===== src/rtl/cpu_pkg.sv =====
// Shared definitions for the 8-bit CPU control path: opcodes, ALU op
// encodings, T-state numbers and the control word that the microcode
// decoder produces.
package cpu_pkg;

  // Instruction opcodes (IR[7:4]); 11..13 are undefined
  localparam logic [3:0] OP_NOP = 4'd0;
  localparam logic [3:0] OP_LDA = 4'd1;
  localparam logic [3:0] OP_ADD = 4'd2;
  localparam logic [3:0] OP_SUB = 4'd3;
  localparam logic [3:0] OP_STA = 4'd4;
  localparam logic [3:0] OP_LDI = 4'd5;
  localparam logic [3:0] OP_JMP = 4'd6;
  localparam logic [3:0] OP_JC  = 4'd7;
  localparam logic [3:0] OP_JZ  = 4'd8;
  localparam logic [3:0] OP_SHL = 4'd9;
  localparam logic [3:0] OP_SHR = 4'd10;
  localparam logic [3:0] OP_OUT = 4'd14;
  localparam logic [3:0] OP_HLT = 4'd15;

  // ALU operation select, shared with the ALU
  localparam logic [1:0] ALU_ADD = 2'b00;
  localparam logic [1:0] ALU_SUB = 2'b01;
  localparam logic [1:0] ALU_SLL = 2'b10;
  localparam logic [1:0] ALU_SRL = 2'b11;

  // T-state numbers; callers size them to their step counter width
  localparam int unsigned T0 = 0;
  localparam int unsigned T1 = 1;
  localparam int unsigned T2 = 2;
  localparam int unsigned T3 = 3;
  localparam int unsigned T4 = 4;

  // One microinstruction worth of datapath control lines.
  // flags_load never leaves the control unit; it strobes the flag register.
  typedef struct packed {
    logic       pc_out;
    logic       pc_inc;
    logic       pc_load;
    logic       mar_load;
    logic       ram_out;
    logic       ram_in;
    logic       ir_load;
    logic       ir_out;
    logic       a_load;
    logic       a_out;
    logic       b_load;
    logic       alu_out;
    logic       out_load;
    logic       flags_load;
    logic [1:0] alu_op;
  } ctrl_t;

  localparam ctrl_t CTRL_NONE = '0;

  // True for step values the sequencer can legally reach from reset
  function automatic logic step_is_legal(input int unsigned s);
    return (s <= T4);
  endfunction

endpackage : cpu_pkg


===== src/rtl/cpu_control_unit_if.sv =====
// Bundle of run/opcode/ALU-status inputs and datapath control outputs of
// the CPU control unit. master = control unit side, slave = datapath side.
interface cpu_control_unit_if #(
  parameter int StepBits = 3
);

  logic                enable;
  logic [3:0]          opcode;
  logic                alu_carry;
  logic                alu_zero;

  logic                pc_out;
  logic                pc_inc;
  logic                pc_load;
  logic                mar_load;
  logic                ram_out;
  logic                ram_in;
  logic                ir_load;
  logic                ir_out;
  logic                a_load;
  logic                a_out;
  logic                b_load;
  logic                alu_out;
  logic [1:0]          alu_op;
  logic                out_load;
  logic                flag_carry;
  logic                flag_zero;
  logic                halted;
  logic [StepBits-1:0] step;

  modport master (
    input  enable, opcode, alu_carry, alu_zero,
    output pc_out, pc_inc, pc_load, mar_load, ram_out, ram_in, ir_load,
           ir_out, a_load, a_out, b_load, alu_out, alu_op, out_load,
           flag_carry, flag_zero, halted, step
  );

  modport slave (
    output enable, opcode, alu_carry, alu_zero,
    input  pc_out, pc_inc, pc_load, mar_load, ram_out, ram_in, ir_load,
           ir_out, a_load, a_out, b_load, alu_out, alu_op, out_load,
           flag_carry, flag_zero, halted, step
  );

endinterface : cpu_control_unit_if


===== src/rtl/cpu_control_decode.sv =====
// Microcode ROM of the CPU written as combinational logic: maps the current
// T-state, opcode and flags to a control word, an end-of-instruction bit and
// a halt request. No state lives here.
module cpu_control_decode
  import cpu_pkg::*;
#(
  parameter int StepBits        = 3,
  parameter bit HaltOnUndefined = 1'b0
) (
  input  logic [StepBits-1:0] step_i,
  input  logic [3:0]          opcode_i,
  input  logic                flag_carry_i,
  input  logic                flag_zero_i,
  output ctrl_t               ctrl_o,
  output logic                end_o,
  output logic                halt_o
);

  // Microinstruction lookup by T-state, then by opcode once past fetch
  always_comb begin
    ctrl_o = CTRL_NONE;
    end_o  = 1'b0;
    halt_o = 1'b0;

    case (step_i)
      StepBits'(T0): begin
        ctrl_o.pc_out   = 1'b1;
        ctrl_o.mar_load = 1'b1;
      end

      StepBits'(T1): begin
        ctrl_o.ram_out = 1'b1;
        ctrl_o.ir_load = 1'b1;
        ctrl_o.pc_inc  = 1'b1;
      end

      StepBits'(T2): begin
        case (opcode_i)
          OP_NOP: end_o = 1'b1;
          OP_LDA, OP_ADD, OP_SUB, OP_STA: begin
            // Operand address from IR low nibble into MAR
            ctrl_o.ir_out   = 1'b1;
            ctrl_o.mar_load = 1'b1;
          end
          OP_LDI: begin
            ctrl_o.ir_out = 1'b1;
            ctrl_o.a_load = 1'b1;
            end_o         = 1'b1;
          end
          OP_JMP: begin
            ctrl_o.ir_out  = 1'b1;
            ctrl_o.pc_load = 1'b1;
            end_o          = 1'b1;
          end
          OP_JC: begin
            ctrl_o.ir_out  = 1'b1;
            ctrl_o.pc_load = flag_carry_i;
            end_o          = 1'b1;
          end
          OP_JZ: begin
            ctrl_o.ir_out  = 1'b1;
            ctrl_o.pc_load = flag_zero_i;
            end_o          = 1'b1;
          end
          OP_SHL: begin
            ctrl_o.alu_out    = 1'b1;
            ctrl_o.a_load     = 1'b1;
            ctrl_o.flags_load = 1'b1;
            ctrl_o.alu_op     = ALU_SLL;
            end_o             = 1'b1;
          end
          OP_SHR: begin
            ctrl_o.alu_out    = 1'b1;
            ctrl_o.a_load     = 1'b1;
            ctrl_o.flags_load = 1'b1;
            ctrl_o.alu_op     = ALU_SRL;
            end_o             = 1'b1;
          end
          OP_OUT: begin
            ctrl_o.a_out    = 1'b1;
            ctrl_o.out_load = 1'b1;
            end_o           = 1'b1;
          end
          OP_HLT: begin
            halt_o = 1'b1;
            end_o  = 1'b1;
          end
          default: begin
            // Undefined opcodes: either a NOP or a HLT, chosen at build time
            halt_o = HaltOnUndefined;
            end_o  = 1'b1;
          end
        endcase
      end

      StepBits'(T3): begin
        case (opcode_i)
          OP_LDA: begin
            ctrl_o.ram_out = 1'b1;
            ctrl_o.a_load  = 1'b1;
            end_o          = 1'b1;
          end
          OP_ADD, OP_SUB: begin
            ctrl_o.ram_out = 1'b1;
            ctrl_o.b_load  = 1'b1;
          end
          OP_STA: begin
            ctrl_o.a_out  = 1'b1;
            ctrl_o.ram_in = 1'b1;
            end_o         = 1'b1;
          end
          // Only reachable if the opcode changes mid-instruction: recover to fetch
          default: end_o = 1'b1;
        endcase
      end

      StepBits'(T4): begin
        case (opcode_i)
          OP_ADD, OP_SUB: begin
            ctrl_o.alu_out    = 1'b1;
            ctrl_o.a_load     = 1'b1;
            ctrl_o.flags_load = 1'b1;
            ctrl_o.alu_op     = (opcode_i == OP_SUB) ? ALU_SUB : ALU_ADD;
          end
          default: ;
        endcase
        // T4 is always the last state
        end_o = 1'b1;
      end

      default: ;
    endcase
  end

endmodule : cpu_control_decode


===== src/rtl/cpu_control_unit.sv =====
// CPU control unit: owns the T-state counter, the carry/zero flag register
// and the halt latch, and gates the decoded control word onto the datapath.
module cpu_control_unit
  import cpu_pkg::*;
#(
  parameter int StepBits        = 3,
  parameter bit HaltOnUndefined = 1'b0
) (
  input  logic               clk,
  input  logic               reset,
  cpu_control_unit_if.master bus
);

  logic [StepBits-1:0] step_q, step_d;
  logic                halted_q, halted_d;
  logic                carry_q, carry_d;
  logic                zero_q, zero_d;

  ctrl_t dec_ctrl;
  ctrl_t out_ctrl;
  logic  dec_end;
  logic  dec_halt;
  logic  step_legal;
  logic  run;

  cpu_control_decode #(
    .StepBits        (StepBits),
    .HaltOnUndefined (HaltOnUndefined)
  ) u_decode (
    .step_i       (step_q),
    .opcode_i     (bus.opcode),
    .flag_carry_i (carry_q),
    .flag_zero_i  (zero_q),
    .ctrl_o       (dec_ctrl),
    .end_o        (dec_end),
    .halt_o       (dec_halt)
  );

  assign step_legal = step_is_legal(32'(step_q));

  // The sequencer advances only when enabled, not halted and not in reset
  assign run = bus.enable && !halted_q && !reset;

  // Next-state: step advance/wrap, halt entry, flag capture
  always_comb begin
    step_d   = step_q;
    halted_d = halted_q;
    carry_d  = carry_q;
    zero_d   = zero_q;

    if (!step_legal) begin
      // Unreachable step value: fall back to fetch regardless of enable
      step_d = '0;
    end else if (run) begin
      if (dec_halt) begin
        halted_d = 1'b1;
        step_d   = '0;
      end else if (dec_end) begin
        step_d = '0;
      end else begin
        step_d = step_q + StepBits'(1);
      end

      if (dec_ctrl.flags_load) begin
        carry_d = bus.alu_carry;
        zero_d  = bus.alu_zero;
      end
    end
  end

  // State registers with synchronous reset
  always_ff @(posedge clk) begin
    if (reset) begin
      step_q   <= '0;
      halted_q <= 1'b0;
      carry_q  <= 1'b0;
      zero_q   <= 1'b0;
    end else begin
      step_q   <= step_d;
      halted_q <= halted_d;
      carry_q  <= carry_d;
      zero_q   <= zero_d;
    end
  end

  // Control lines are silenced whenever the sequencer is not running
  always_comb begin
    out_ctrl = CTRL_NONE;
    if (run) begin
      out_ctrl = dec_ctrl;
    end
  end

  assign bus.pc_out     = out_ctrl.pc_out;
  assign bus.pc_inc     = out_ctrl.pc_inc;
  assign bus.pc_load    = out_ctrl.pc_load;
  assign bus.mar_load   = out_ctrl.mar_load;
  assign bus.ram_out    = out_ctrl.ram_out;
  assign bus.ram_in     = out_ctrl.ram_in;
  assign bus.ir_load    = out_ctrl.ir_load;
  assign bus.ir_out     = out_ctrl.ir_out;
  assign bus.a_load     = out_ctrl.a_load;
  assign bus.a_out      = out_ctrl.a_out;
  assign bus.b_load     = out_ctrl.b_load;
  assign bus.alu_out    = out_ctrl.alu_out;
  assign bus.alu_op     = out_ctrl.alu_op;
  assign bus.out_load   = out_ctrl.out_load;
  assign bus.flag_carry = carry_q;
  assign bus.flag_zero  = zero_q;
  assign bus.halted     = halted_q;
  assign bus.step       = step_q;

endmodule : cpu_control_unit


===== src/flat_wrapper.sv =====
// flat-port wrapper written by rule: the top's interface ports become plain ports
module cpu_control_unit_flat import cpu_pkg::*;
#(
  parameter int StepBits        = 3,
  parameter bit HaltOnUndefined = 1'b0
)
  (clk, reset, bus_enable, bus_opcode, bus_alu_carry, bus_alu_zero, bus_pc_out, bus_pc_inc, bus_pc_load, bus_mar_load, bus_ram_out, bus_ram_in, bus_ir_load, bus_ir_out, bus_a_load, bus_a_out, bus_b_load, bus_alu_out, bus_alu_op, bus_out_load, bus_flag_carry, bus_flag_zero, bus_halted, bus_step);
  cpu_control_unit_if #(.StepBits(StepBits)) bus_i ();
  input  logic clk;
  input  logic reset;
  input wire logic [$bits(bus_i.enable)-1:0] bus_enable;
  input wire logic [$bits(bus_i.opcode)-1:0] bus_opcode;
  input wire logic [$bits(bus_i.alu_carry)-1:0] bus_alu_carry;
  input wire logic [$bits(bus_i.alu_zero)-1:0] bus_alu_zero;
  output wire logic [$bits(bus_i.pc_out)-1:0] bus_pc_out;
  output wire logic [$bits(bus_i.pc_inc)-1:0] bus_pc_inc;
  output wire logic [$bits(bus_i.pc_load)-1:0] bus_pc_load;
  output wire logic [$bits(bus_i.mar_load)-1:0] bus_mar_load;
  output wire logic [$bits(bus_i.ram_out)-1:0] bus_ram_out;
  output wire logic [$bits(bus_i.ram_in)-1:0] bus_ram_in;
  output wire logic [$bits(bus_i.ir_load)-1:0] bus_ir_load;
  output wire logic [$bits(bus_i.ir_out)-1:0] bus_ir_out;
  output wire logic [$bits(bus_i.a_load)-1:0] bus_a_load;
  output wire logic [$bits(bus_i.a_out)-1:0] bus_a_out;
  output wire logic [$bits(bus_i.b_load)-1:0] bus_b_load;
  output wire logic [$bits(bus_i.alu_out)-1:0] bus_alu_out;
  output wire logic [$bits(bus_i.alu_op)-1:0] bus_alu_op;
  output wire logic [$bits(bus_i.out_load)-1:0] bus_out_load;
  output wire logic [$bits(bus_i.flag_carry)-1:0] bus_flag_carry;
  output wire logic [$bits(bus_i.flag_zero)-1:0] bus_flag_zero;
  output wire logic [$bits(bus_i.halted)-1:0] bus_halted;
  output wire logic [$bits(bus_i.step)-1:0] bus_step;
  assign bus_i.enable = bus_enable;
  assign bus_i.opcode = bus_opcode;
  assign bus_i.alu_carry = bus_alu_carry;
  assign bus_i.alu_zero = bus_alu_zero;
  assign bus_pc_out = bus_i.pc_out;
  assign bus_pc_inc = bus_i.pc_inc;
  assign bus_pc_load = bus_i.pc_load;
  assign bus_mar_load = bus_i.mar_load;
  assign bus_ram_out = bus_i.ram_out;
  assign bus_ram_in = bus_i.ram_in;
  assign bus_ir_load = bus_i.ir_load;
  assign bus_ir_out = bus_i.ir_out;
  assign bus_a_load = bus_i.a_load;
  assign bus_a_out = bus_i.a_out;
  assign bus_b_load = bus_i.b_load;
  assign bus_alu_out = bus_i.alu_out;
  assign bus_alu_op = bus_i.alu_op;
  assign bus_out_load = bus_i.out_load;
  assign bus_flag_carry = bus_i.flag_carry;
  assign bus_flag_zero = bus_i.flag_zero;
  assign bus_halted = bus_i.halted;
  assign bus_step = bus_i.step;
  cpu_control_unit #(.StepBits(StepBits), .HaltOnUndefined(HaltOnUndefined)) u_core (.clk(clk), .reset(reset), .bus(bus_i));
endmodule

===== config.mk =====
export PLATFORM = ihp-sg13g2
export DESIGN_NAME = cpu_control_unit_flat
export DESIGN_NICKNAME = d
export VERILOG_FILES = /design/src/rtl/cpu_pkg.sv /design/src/rtl/cpu_control_unit_if.sv /design/src/rtl/cpu_control_decode.sv /design/src/rtl/cpu_control_unit.sv /design/src/flat_wrapper.sv
export SDC_FILE = /design/constraint.sdc
export NUM_CORES = 1
export LEC_CHECK = 0
export BUFFER_PORTS_ARGS = -buffer_cell sg13g2_buf_2
export CAP_MARGIN = 5
export CELL_PAD_IN_SITES_DETAIL_PLACEMENT = 1
export CELL_PAD_IN_SITES_GLOBAL_PLACEMENT = 1
export CORE_AREA = 18 18 81 84
export CTS_CLUSTER_SIZE = 8
export DETAILED_ROUTE_END_ITERATION = 8
export DIE_AREA = 0 0 99 102
export HOLD_SLACK_MARGIN = 0.03
export PLACE_DENSITY_LB_ADDON = 0.1
export SLEW_MARGIN = 20
export SYNTH_ARGS = -nofsm -noshare
export SYNTH_HDL_FRONTEND = slang
export SYNTH_HIERARCHICAL = 1
export SYNTH_SLANG_ARGS = --single-unit

===== constraint.sdc =====
create_clock -name clk -period 1.6 [get_ports clk]
set_input_delay 0.16 -clock clk [delete_from_list [all_inputs] [get_ports clk]]
set_output_delay 0.16 -clock clk [all_outputs]
set_load 0.05 [all_outputs]

===== ihp-sg13g2_excerpts/config.mk =====
# Some lines of ihp-sg13g2/config.mk
# The design's config.mk overrides what is set with ?=.
export DONT_USE_CELLS += \
sg13g2_lgcp_1 \
sg13g2_sighold \
sg13g2_slgcp_1 \
sg13g2_dfrbp_2
export IO_PLACER_V ?= Metal2
export IO_PLACER_H ?= Metal3
export MIN_ROUTING_LAYER    ?= Metal2
export MAX_ROUTING_LAYER    ?= Metal5

===== ihp-sg13g2_excerpts/tech.lef =====
# Some lines of ihp-sg13g2/lef/sg13g2_tech.lef
LAYER Metal1
  TYPE ROUTING ;
  DIRECTION HORIZONTAL ;
  PITCH 0.42 ;
  WIDTH 0.16 ;
END Metal1
LAYER Metal2
  TYPE ROUTING ;
  DIRECTION VERTICAL ;
  PITCH 0.48 ;
  WIDTH 0.20 ;
END Metal2
LAYER Metal3
  TYPE ROUTING ;
  DIRECTION HORIZONTAL ;
  PITCH 0.42 ;
  WIDTH 0.20 ;
END Metal3
LAYER Metal4
  TYPE ROUTING ;
  DIRECTION VERTICAL ;
  PITCH 0.48 ;
  WIDTH 0.20 ;
END Metal4
LAYER Metal5
  TYPE ROUTING ;
  DIRECTION HORIZONTAL ;
  PITCH 0.42 ;
  WIDTH 0.20 ;
END Metal5
# Some lines of ihp-sg13g2/lef/sg13g2_stdcell.lef
SITE CoreSite
  CLASS CORE ;
  SIZE 0.48 BY 3.78 ;
END CoreSite

===== ihp-sg13g2_excerpts/setRC.tcl =====
# Some lines of ihp-sg13g2/setRC.tcl
# Resistance in kohm and capacitance in pF, per um of wire. Final timing uses extracted values instead.
set_layer_rc -layer Metal2 -resistance 2.53519E-03 -capacitance 1.69121E-04
set_layer_rc -layer Metal3 -resistance 1.54329E-03 -capacitance 1.82832E-04
set_layer_rc -layer Metal4 -resistance 6.31424E-04 -capacitance 1.66454E-04
set_layer_rc -layer Metal5 -resistance 6.84051E-04 -capacitance 8.57431E-05
set_wire_rc -signal -resistance 2.07259E-03 -capacitance 1.73072E-04
set_wire_rc -clock -resistance 2.48603E-03 -capacitance 1.44812E-04

===== ihp-sg13g2_excerpts/cells.lib =====
/* Excerpt of the cell library that the flow read, with its values unchanged. Cells: for some kinds
   of gate, the type with the most total area after synthesis (run 1). Some cells of the worst setup
   path after layout (run 1) are included. Some of that path's arcs have their delay table, with
   only the index points near the path's slews and loads. Of an arc's conditions, only those that
   set its delay on the path are kept. The other tables are samples, cut to their first index
   points. Other cells, attributes and tables are omitted. */
/* ihp-sg13g2/lib/sg13g2_stdcell_typ_1p20V_25C.lib */
library (sg13g2_stdcell_typ_1p20V_25C) {
  delay_model : table_lookup;
  capacitive_load_unit (1,pf);
  leakage_power_unit : "1pW";
  time_unit : "1ns";
  voltage_unit : "1V";
  nom_temperature : 25;
  nom_voltage : 1.2;
  operating_conditions (sg13g2_stdcell_typ_1p20V_25C) {
    process : 1;
    temperature : 25;
    voltage : 1.2;
  }
  lu_table_template (TIMING_DELAY_7x7ds1) {
    variable_1 : input_net_transition;
    variable_2 : total_output_net_capacitance;
  }
  power_lut_template (passive_POWER_7x1ds1) {
    variable_1 : input_transition_time;
  }
  cell (sg13g2_a21oi_1) {
    area : 9.072;
    cell_leakage_power : 114.477;
    pin (Y) {
      direction : "output";
      function : "!((A1*A2)+B1)";
      max_capacitance : 0.3;
    }
    pin (A1) {
      direction : "input";
      capacitance : 0.00301392;
    }
    pin (A2) {
      direction : "input";
      capacitance : 0.00304949;
    }
    pin (B1) {
      direction : "input";
      capacitance : 0.00287829;
    }
  }
  cell (sg13g2_and2_1) {
    area : 9.072;
    cell_leakage_power : 137.61;
    pin (X) {
      direction : "output";
      function : "(A*B)";
      max_capacitance : 0.3;
      timing () {
        related_pin : "A";
        timing_sense : positive_unate;
        timing_type : combinational;
        cell_rise (TIMING_DELAY_7x7ds1) {
          index_1 ("0.0186, 0.0966");
          index_2 ("0.001, 0.0234, 0.039");
          values ( \
            "0.0662975, 0.135082, 0.178785", \
            "0.0984872, 0.168245, 0.211872" \
          );
        }
      }
    }
    pin (A) {
      direction : "input";
      capacitance : 0.00254256;
    }
    pin (B) {
      direction : "input";
      capacitance : 0.00253612;
    }
  }
  cell (sg13g2_dfrbpq_1) {
    area : 48.9888;
    cell_leakage_power : 510.516;
    pin (Q) {
      direction : "output";
      function : "IQ";
      max_capacitance : 0.3;
      timing () {
        related_pin : "CLK";
        timing_sense : non_unate;
        timing_type : rising_edge;
        cell_rise (TIMING_DELAY_7x7ds1) {
          index_1 ("0.0186, 0.0966");
          index_2 ("0.001, 0.0234, 0.039, 0.0648");
          values ( \
            "0.156312, 0.221556, 0.264872, 0.336742", \
            "0.193883, 0.259702, 0.303134, 0.374646" \
          );
        }
      }
    }
    pin (CLK) {
      direction : "input";
      capacitance : 0.00276968;
      internal_power () {
        rise_power (passive_POWER_7x1ds1) {
          index_1 ("0.0186, 0.0966, 0.174");
          values ( \
            "0.0110468, 0.0106605, 0.0106869" \
          );
        }
      }
    }
    pin (D) {
      direction : "input";
      capacitance : 0.00141962;
    }
    pin (RESET_B) {
      direction : "input";
      capacitance : 0.00508666;
    }
    ff (IQ,IQN) {
      clear : "RESET_B'";
      clocked_on : "CLK";
      next_state : "D";
    }
  }
  cell (sg13g2_nor3_1) {
    area : 9.072;
    cell_leakage_power : 95.0841;
    pin (Y) {
      direction : "output";
      function : "!(A+B+C)";
      max_capacitance : 0.3;
    }
    pin (A) {
      direction : "input";
      capacitance : 0.00301098;
    }
    pin (B) {
      direction : "input";
      capacitance : 0.00302226;
    }
    pin (C) {
      direction : "input";
      capacitance : 0.00289876;
    }
  }
  cell (sg13g2_o21ai_1) {
    area : 9.072;
    pin (Y) {
      direction : "output";
      function : "!((A1+A2)*B1)";
      max_capacitance : 0.3;
      timing () {
        related_pin : "A2";
        timing_sense : negative_unate;
        timing_type : combinational;
        cell_fall (TIMING_DELAY_7x7ds1) {
          index_1 ("0.0186, 0.0966");
          index_2 ("0.001, 0.0234");
          values ( \
            "0.0393224, 0.133673", \
            "0.0625656, 0.168741" \
          );
        }
      }
    }
    pin (A1) {
      direction : "input";
      capacitance : 0.00337155;
    }
    pin (A2) {
      direction : "input";
      capacitance : 0.0033406;
    }
    pin (B1) {
      direction : "input";
      capacitance : 0.00320963;
    }
  }
  cell (sg13g2_xor2_1) {
    area : 14.5152;
    pin (X) {
      direction : "output";
      function : "(A^B)";
      max_capacitance : 0.3;
      timing () {
        related_pin : "B";
        timing_sense : positive_unate;
        timing_type : combinational;
        when : "!A";
        cell_rise (TIMING_DELAY_7x7ds1) {
          index_1 ("0.0966, 0.174");
          index_2 ("0.001, 0.0234, 0.039");
          values ( \
            "0.106176, 0.236836, 0.326459", \
            "0.127468, 0.258204, 0.347816" \
          );
        }
      }
    }
    pin (A) {
      direction : "input";
      capacitance : 0.00574527;
    }
    pin (B) {
      direction : "input";
      capacitance : 0.00513561;
    }
  }
}

The excerpt's cells in the synthesized netlist (run 1)
{ "synth_cells_by_type": {"columns": ["cell_type", "count", "area_um2"], "rows": [
  ["dfrbpq_1", 6, 293.9],
  ["and2_1", 19, 172.4],
  ["a21oi_1", 8, 72.6],
  ["nor3_1", 7, 63.5],
  ["o21ai_1", 6, 54.4],
  ["xor2_1", 2, 29.0],
  ["types not in the excerpt (24)", 64, 664.1],
  ["all cells", 112, 1349.9]
]} }

Worst setup path after layout (run 1), arc by arc
Loads are pin plus wire capacitance. Wire resistance can move a delay away from a plain table lookup.
{ "layout_path_start": {"path_type": "reg2out", "launch_clk_at_ns": 0.1508} }
{ "layout_path_arcs": {"columns": ["cell_type", "arc", "edge_in_out", "wire_delay_in_ns", "input_transition_ns", "fanout", "output_load_pF", "cell_delay_ns", "out_arrival_ns"], "rows": [
  ["dfrbpq_1", "CLK -> Q", "rise -> rise", 0.0000, 0.0458, 7, 0.0340, 0.2639, 0.4147],
  ["buf_1", "A -> X", "rise -> rise", 0.0003, 0.1431, 8, 0.0374, 0.2007, 0.6157],
  ["xor2_1", "B -> X", "rise -> rise", 0.0009, 0.1580, 1, 0.0049, 0.1458, 0.7624],
  ["o21ai_1", "A2 -> Y", "rise -> fall", 0.0000, 0.0711, 1, 0.0046, 0.0715, 0.8340],
  ["or4_1", "D -> X", "fall -> fall", 0.0000, 0.0621, 1, 0.0044, 0.1683, 1.0023],
  ["nand3_1", "C -> Y", "fall -> rise", 0.0000, 0.0460, 1, 0.0074, 0.0619, 1.0642],
  ["and2_1", "A -> X", "rise -> rise", 0.0001, 0.0741, 1, 0.0034, 0.0966, 1.1610],
  ["buf_2", "A -> X", "rise -> rise", 0.0000, 0.0298, 1, 0.0526, 0.1394, 1.3004]
]} }
{ "layout_capture": {"t_arrival_ns": 1.3012, "required_ns": 1.4400, "setup_slack_ns": 0.1388} }

==> results.cfg, run 1 <==
[setup_path]
cp_slowest_cell = dfrbpq_1
critPathLaunchType = flip-flop
cpLargestDelayFamily = buffers and inverters
critPathKind = flip-flop to output port
crit_required_ns = 1.44
path_cells = buf_1 -> xor2_1 -> o21ai_1 -> or4_1 -> nand3_1 -> and2_1 -> buf_2
cp_max_fo = 8
critPathCaptureType = output port
critPathArrivalTime_ns = 1.30
max_stage_delay_ns = 0.26
cp_num_buf_inv = 2

[cts]
clockBufferDepth = 2
root_buffer = buf_2
ctsResizeCount = 0
htree_num_levels = 1
hold_buffers = 0
path_clk_slew_ns = 0.05
clkSinkCount = 6
cts_inserted_buffers = 3
cts_tree = done
cts_setup_buffers = 0
insertion_delay_ns = 0.15

[detailed_routing]
drc = 0
wl_metal2_um = 1980
wl_per_cell_um = 22.7
first_pass_iters = 6
drtIter0Drc = 49
num_vias = 860
route.metal4.wl_um = 46
viasPerCell = 5.62
dr_wl_metal3_um = 1450
wirelength_um = 3470
drtAntennaViolNets = 0

[yosys]
synthTopCellsByArea = dfrbpq_1, and2_1, a21oi_1, nor3_1, mux2_1
syn-mean-instance-area_um2 = 12.1
yosysWarnings = 5
synth-main-ff-cell = dfrbpq_1
yosys_register_bits = 6
synth_top_area_share_pct = 21.8
synth_area_um2 = 1350
yosys.area.top_type = dfrbpq_1
yosysSeqAreaShare_pct = 21.8
syn_inst = 112
synth_cell_type_count = 30

[sta]
worstMarginPinSlew_ns = 0.281
setup_viol = 0
tns_ns = 0
finClkSkew_ns = 0.00387
rsz0062_at_grt = false
fin_crit_sh_pct = 91.3
fmax_mhz = 684
period_needed_ns = 1.46
finalMaxSlewViolations = 0
drv_fanout = 0
maxSlewHeadroom_pct = 88.8
hold_viol = 0

[final_layout]
area_delta_synth_final_pct = 24.2
nNetsFinal = 164
antenna_cells = 0
final_common_cell = buf_2
final_util_pct = 41.8
mostFrequentLayoutCells = buf_2, and2_1, buf_1
drive_gt1_share_pct = 25.5

[run]
drv_cap = 0

[floorplanning]
taps = 0
die_width_um = 99
initial_core_util_pct = 33.7
boundaryPins = 30
rows = 17
fp.dieH_um = 102
dieArea_um2 = 10100
core_um2 = 4010

[placement]
routabilityCongestion = 0.498
dp_hpwl_um = 2960
placement.io_buffers = 29

[global_route]
grt_pass1_wl_um = 5770
grt_pass1_vias = 937
antenna_found_initial = 0
grt_overflow = 0
grt_util_all_layers_pct = 5.07
busiest_layer = Metal2
metal2_usage_pct = 13.7
grt_max_degree = 9
grt_use_metal3_pct = 7.21
metal4_usage_pct = 0

[power]
power.total_uw = 399
power_density_nw_per_um2 = 238
cellLeakagePower_uw = 0.136
ir_drop_v = 0.00221

[worst_hold_path]
min_path_type = primary input to flip-flop

[outcome]
status = finished clean
==> metrics by stage <==
stage | worst slack (ns) | area (um2) | std cells | hold WS (ns)
detailed placement | 0.210 | 1650 | 150 | 0.322
global placement | 0.221 | 1650 | 150 | 0.313
global route | 0.0184 | 1680 | 153 | 0.169
floorplan | 0.174 | 1390 | 117 | 0.272
finish | 0.139 | 1680 | 153 | 0.164
CTS | 0.121 | 1680 | 153 | 0.162
==> where the power goes <==
| group | total, uW | internal (uW) | switching, uW |
|---|---|---|---|
| clock network | 76.1 | 36.9 | 39.0 |
| registers | 212 | 207 | 4.61 |
| logic | 111 | 38.7 | 72.0 |
| total | 399 | 283 | 116 |
==> registers in the layout, summed over array words and instances (netlist names) <==
name	count
u_core/bus.flag_carry	1
u_core/bus.flag_zero	1
u_core/bus.halted	1
u_core/bus.step	3
==> path summary, 6_finish.rpt <==
check / startpoint / endpoint / slack, ns / cells past startpoint
max: u_core/bus.step[0] / bus_a_load / 0.14 / 7
min: reset / u_core/bus.flag_zero / 0.16 / 2
max reg2reg: u_core/bus.step[0] / u_core/bus.step[2] / 0.19 / 7
min reg2reg: u_core/bus.halted / u_core/bus.halted / 0.34 / 2
==> per-layer routing <==
metal | vias up | part of all wire [%]
Metal1 | 466 | -
Metal3 | 8 | 42
Metal2 | 386 | 57
Metal5 | - | 0
Metal4 | 0 | 1.3
==> worst reg2reg max path: cells and delay by family (launching register included) <==
| family | cells | stage delay (ns) |
|---|---|---|
| AO/OA/AOI/OAI | 2 | 0.23 |
| buffers and inverters | 1 | 0.20 |
| flip-flops | 1 | 0.26 |
| AND/OR/NAND/NOR | 4 | 0.58 |
==> cells by family (layout without fill, tap and decap cells) <==
logic type / Yosys count / after routing / share of synthesized area [%]
other: 1 / 6 / 0.538
buffers and inverters: 15 / 51 / 9.14
multiplexers: 3 / 3 / 4.03
flip-flops: 6 / 6 / 21.8
AND/OR/NAND/NOR: 68 / 68 / 49.7
XOR/XNOR: 4 / 4 / 4.30
AO/OA/AOI/OAI: 15 / 15 / 10.5
==> synth_stat cells (2+ instances only) <==
master,instances
and2_1,19
a21oi_1,8
inv_1,8
nor2_1,7
nor3_1,7
dfrbpq_1,6
nand3_1,6
o21ai_1,6
nand2_1,4
nand2b_1,4
nor4_1,4
buf_2,3
mux2_1,3
nand4_1,3
buf_1,2
nand2b_2,2
nand3b_1,2
nor2b_1,2
nor4_2,2
or2_1,2
xnor2_1,2
xor2_1,2
==> area by class of cell <==
cell class	instances	area, um2
fillers	326	2330
multi-input cells	90	925
repair buffers	40	343
flip-flops and latches	6	294
inverters	8	43.5
tie cells	6	43.5
clock buffers	3	27.2
No activity file was read; power rests on OpenSTA's default activity.
==> run 2, diff against run 1 <==
--- a/config.mk
+++ b/config.mk
@@ -5,14 +5,13 @@
 export SDC_FILE = /design/constraint.sdc
 export NUM_CORES = 1
 export LEC_CHECK = 0
-export BUFFER_PORTS_ARGS = -buffer_cell sg13g2_buf_2
 export CAP_MARGIN = 5
 export CELL_PAD_IN_SITES_DETAIL_PLACEMENT = 1
 export CELL_PAD_IN_SITES_GLOBAL_PLACEMENT = 1
-export CORE_AREA = 18 18 81 84
-export CTS_CLUSTER_SIZE = 8
+export CORE_AREA = 20 20 83 86
 export DETAILED_ROUTE_END_ITERATION = 8
-export DIE_AREA = 0 0 99 102
+export DIE_AREA = 0 0 103 106
+export DONT_BUFFER_PORTS = 1
 export HOLD_SLACK_MARGIN = 0.03
 export PLACE_DENSITY_LB_ADDON = 0.1
 export SLEW_MARGIN = 20
==> run 2 against run 1 <==
Net effect: global-route usage is 0.51 points lower; combinational power is 20% lower; utilization is 1.4 points lower; sequential power hardly changed; first-iteration DRC count is 49% lower; design area is 9.0% lower; clock power is 3.3% lower; die area is 8.1% higher; critical path type is now flip-flop to flip-flop.
==> results.cfg, run 2 (synthesis results as in run 1) <==
[final_layout]
antenna_cells = 0
layout.cells.non_filler = 128
mostFrequentLayoutCells = and2_1, buf_1, inv_1, a21oi_1
nNetsFinal = 139
drive_gt1_share_pct = 12.5
fillCellCount = 304
largest_reg_flops = 3
final_common_cell = and2_1
area_delta_synth_final_pct = 13.0

[floorplanning]
initial_core_util_pct = 35.8
boundaryPins = 30
taps = 0
fp.dieH_um = 106
core_um2 = 3770
rows = 16
die_width_um = 103
dieArea_um2 = 10900

[power]
power_density_nw_per_um2 = 246
ir_drop_v = 0.00268
cellLeakagePower_uw = 0.132

[detailed_routing]
wl_per_cell_um = 27.0
drtIter0Drc = 25
first_pass_iters = 4
wirelength_um = 3460
viasPerCell = 6.08
drtAntennaViolNets = 0
num_vias = 778
drc = 0

[placement]
placement.io_buffers = 0
place_inst = 125
dp_hpwl_um = 2830
routabilityCongestion = 0.517

[sta]
fmax_mhz = 700
fin_crit_sh_pct = 89.3
maxSlewHeadroom_pct = 87.2
period_needed_ns = 1.43
setup_viol = 0
hold_viol = 0
finalMaxSlewViolations = 0
rsz0062_at_grt = false
whs_ns = 0.0567
tns_ns = 0
drv_fanout = 0
worstMarginPinSlew_ns = 0.320
finClkSkew_ns = 0.00764

[run]
drv_cap = 0

[setup_path]
cpLargestDelayFamily = simple AND/OR/NAND/NOR gates
critPathLaunchType = flip-flop
critPathCaptureType = flip-flop
critPathKind = flip-flop to flip-flop
max_stage_delay_ns = 0.31
cp_num_buf_inv = 1
cp_slowest_cell = buf_1
critPathArrivalTime_ns = 1.46
path_cells = buf_1 -> nand2b_1 -> a221oi_1 -> nor4_2 -> nand4_1 -> a21oi_1
cp_max_fo = 7
crit_required_ns = 1.63

[worst_hold_path]
min_path_type = primary input to flip-flop

[cts]
clockBufferDepth = 2
insertion_delay_ns = 0.15
path_clk_slew_ns = 0.05
hold_buffers = 0
cts_inserted_buffers = 3
htree_num_levels = 1
cts_tree = done
root_buffer = buf_2
clkSinkCount = 6
cts_setup_buffers = 0
ctsResizeCount = 0

[outcome]
status = finished clean

[global_route]
grt_pass1_vias = 825
antenna_found_initial = 0
grt_max_degree = 13
grt_overflow = 0
grt_pass1_wl_um = 5450
grt_util_all_layers_pct = 4.56
run 2: cell count changes in the layout (fill, tap and decap cells not counted):
cell and delta:
buf_1 -2, buf_2 -28, buf_8 +5
run 2: stage by stage:
stage                     setup WS, ns  utilization [%]  instance area, um2  power [uW]
final                            0.172             40.4                1530         375
after global routing            0.0453             40.4                1530         395
after global placement           0.195             39.7                1500         303
after detailed placement         0.181             39.7                1500         304
after CTS                        0.152             40.4                1530         379
after floorplan                  0.174                -                1390         296
run 2: layer usage:
metal | vias up | global-route usage, % | wire length, um
Metal5 | - | 0 | 0
Metal2 | 367 | 12.1 | 1890
Metal1 | 409 | - | -
Metal3 | 2 | 6.91 | 1560
Metal4 | 0 | 0 | 3
run 2: power by group:
part | internal (uW) | switching [uW] | total (uW)
logic | 28.5 | 60.5 | 89.0
registers | 208 | 4.66 | 212
clock network | 36.9 | 36.6 | 73.6
total | 273 | 102 | 375
run 2: path summary, 6_finish.rpt:
kind / startpoint / endpoint / slack [ns] / depth (start not counted)
min reg2reg: u_core/bus.step[2] / u_core/bus.step[2] / 0.38 / 2
max reg2reg: u_core/bus.step[2] / u_core/bus.step[2] / 0.17 / 6
max: u_core/bus.step[2] / u_core/bus.step[2] / 0.17 / 6
min: reset / u_core/bus.step[0] / 0.06 / 1
run 2: area by class of cell:
class	count	area, um2	area share, %
timing repair buffer	15	192	12.6
clock buffer	3	27.2	1.78
inverter	8	43.5	2.85
tie	6	43.5	2.85
multi-input combinational	90	925	60.6
sequential	6	294	19.3
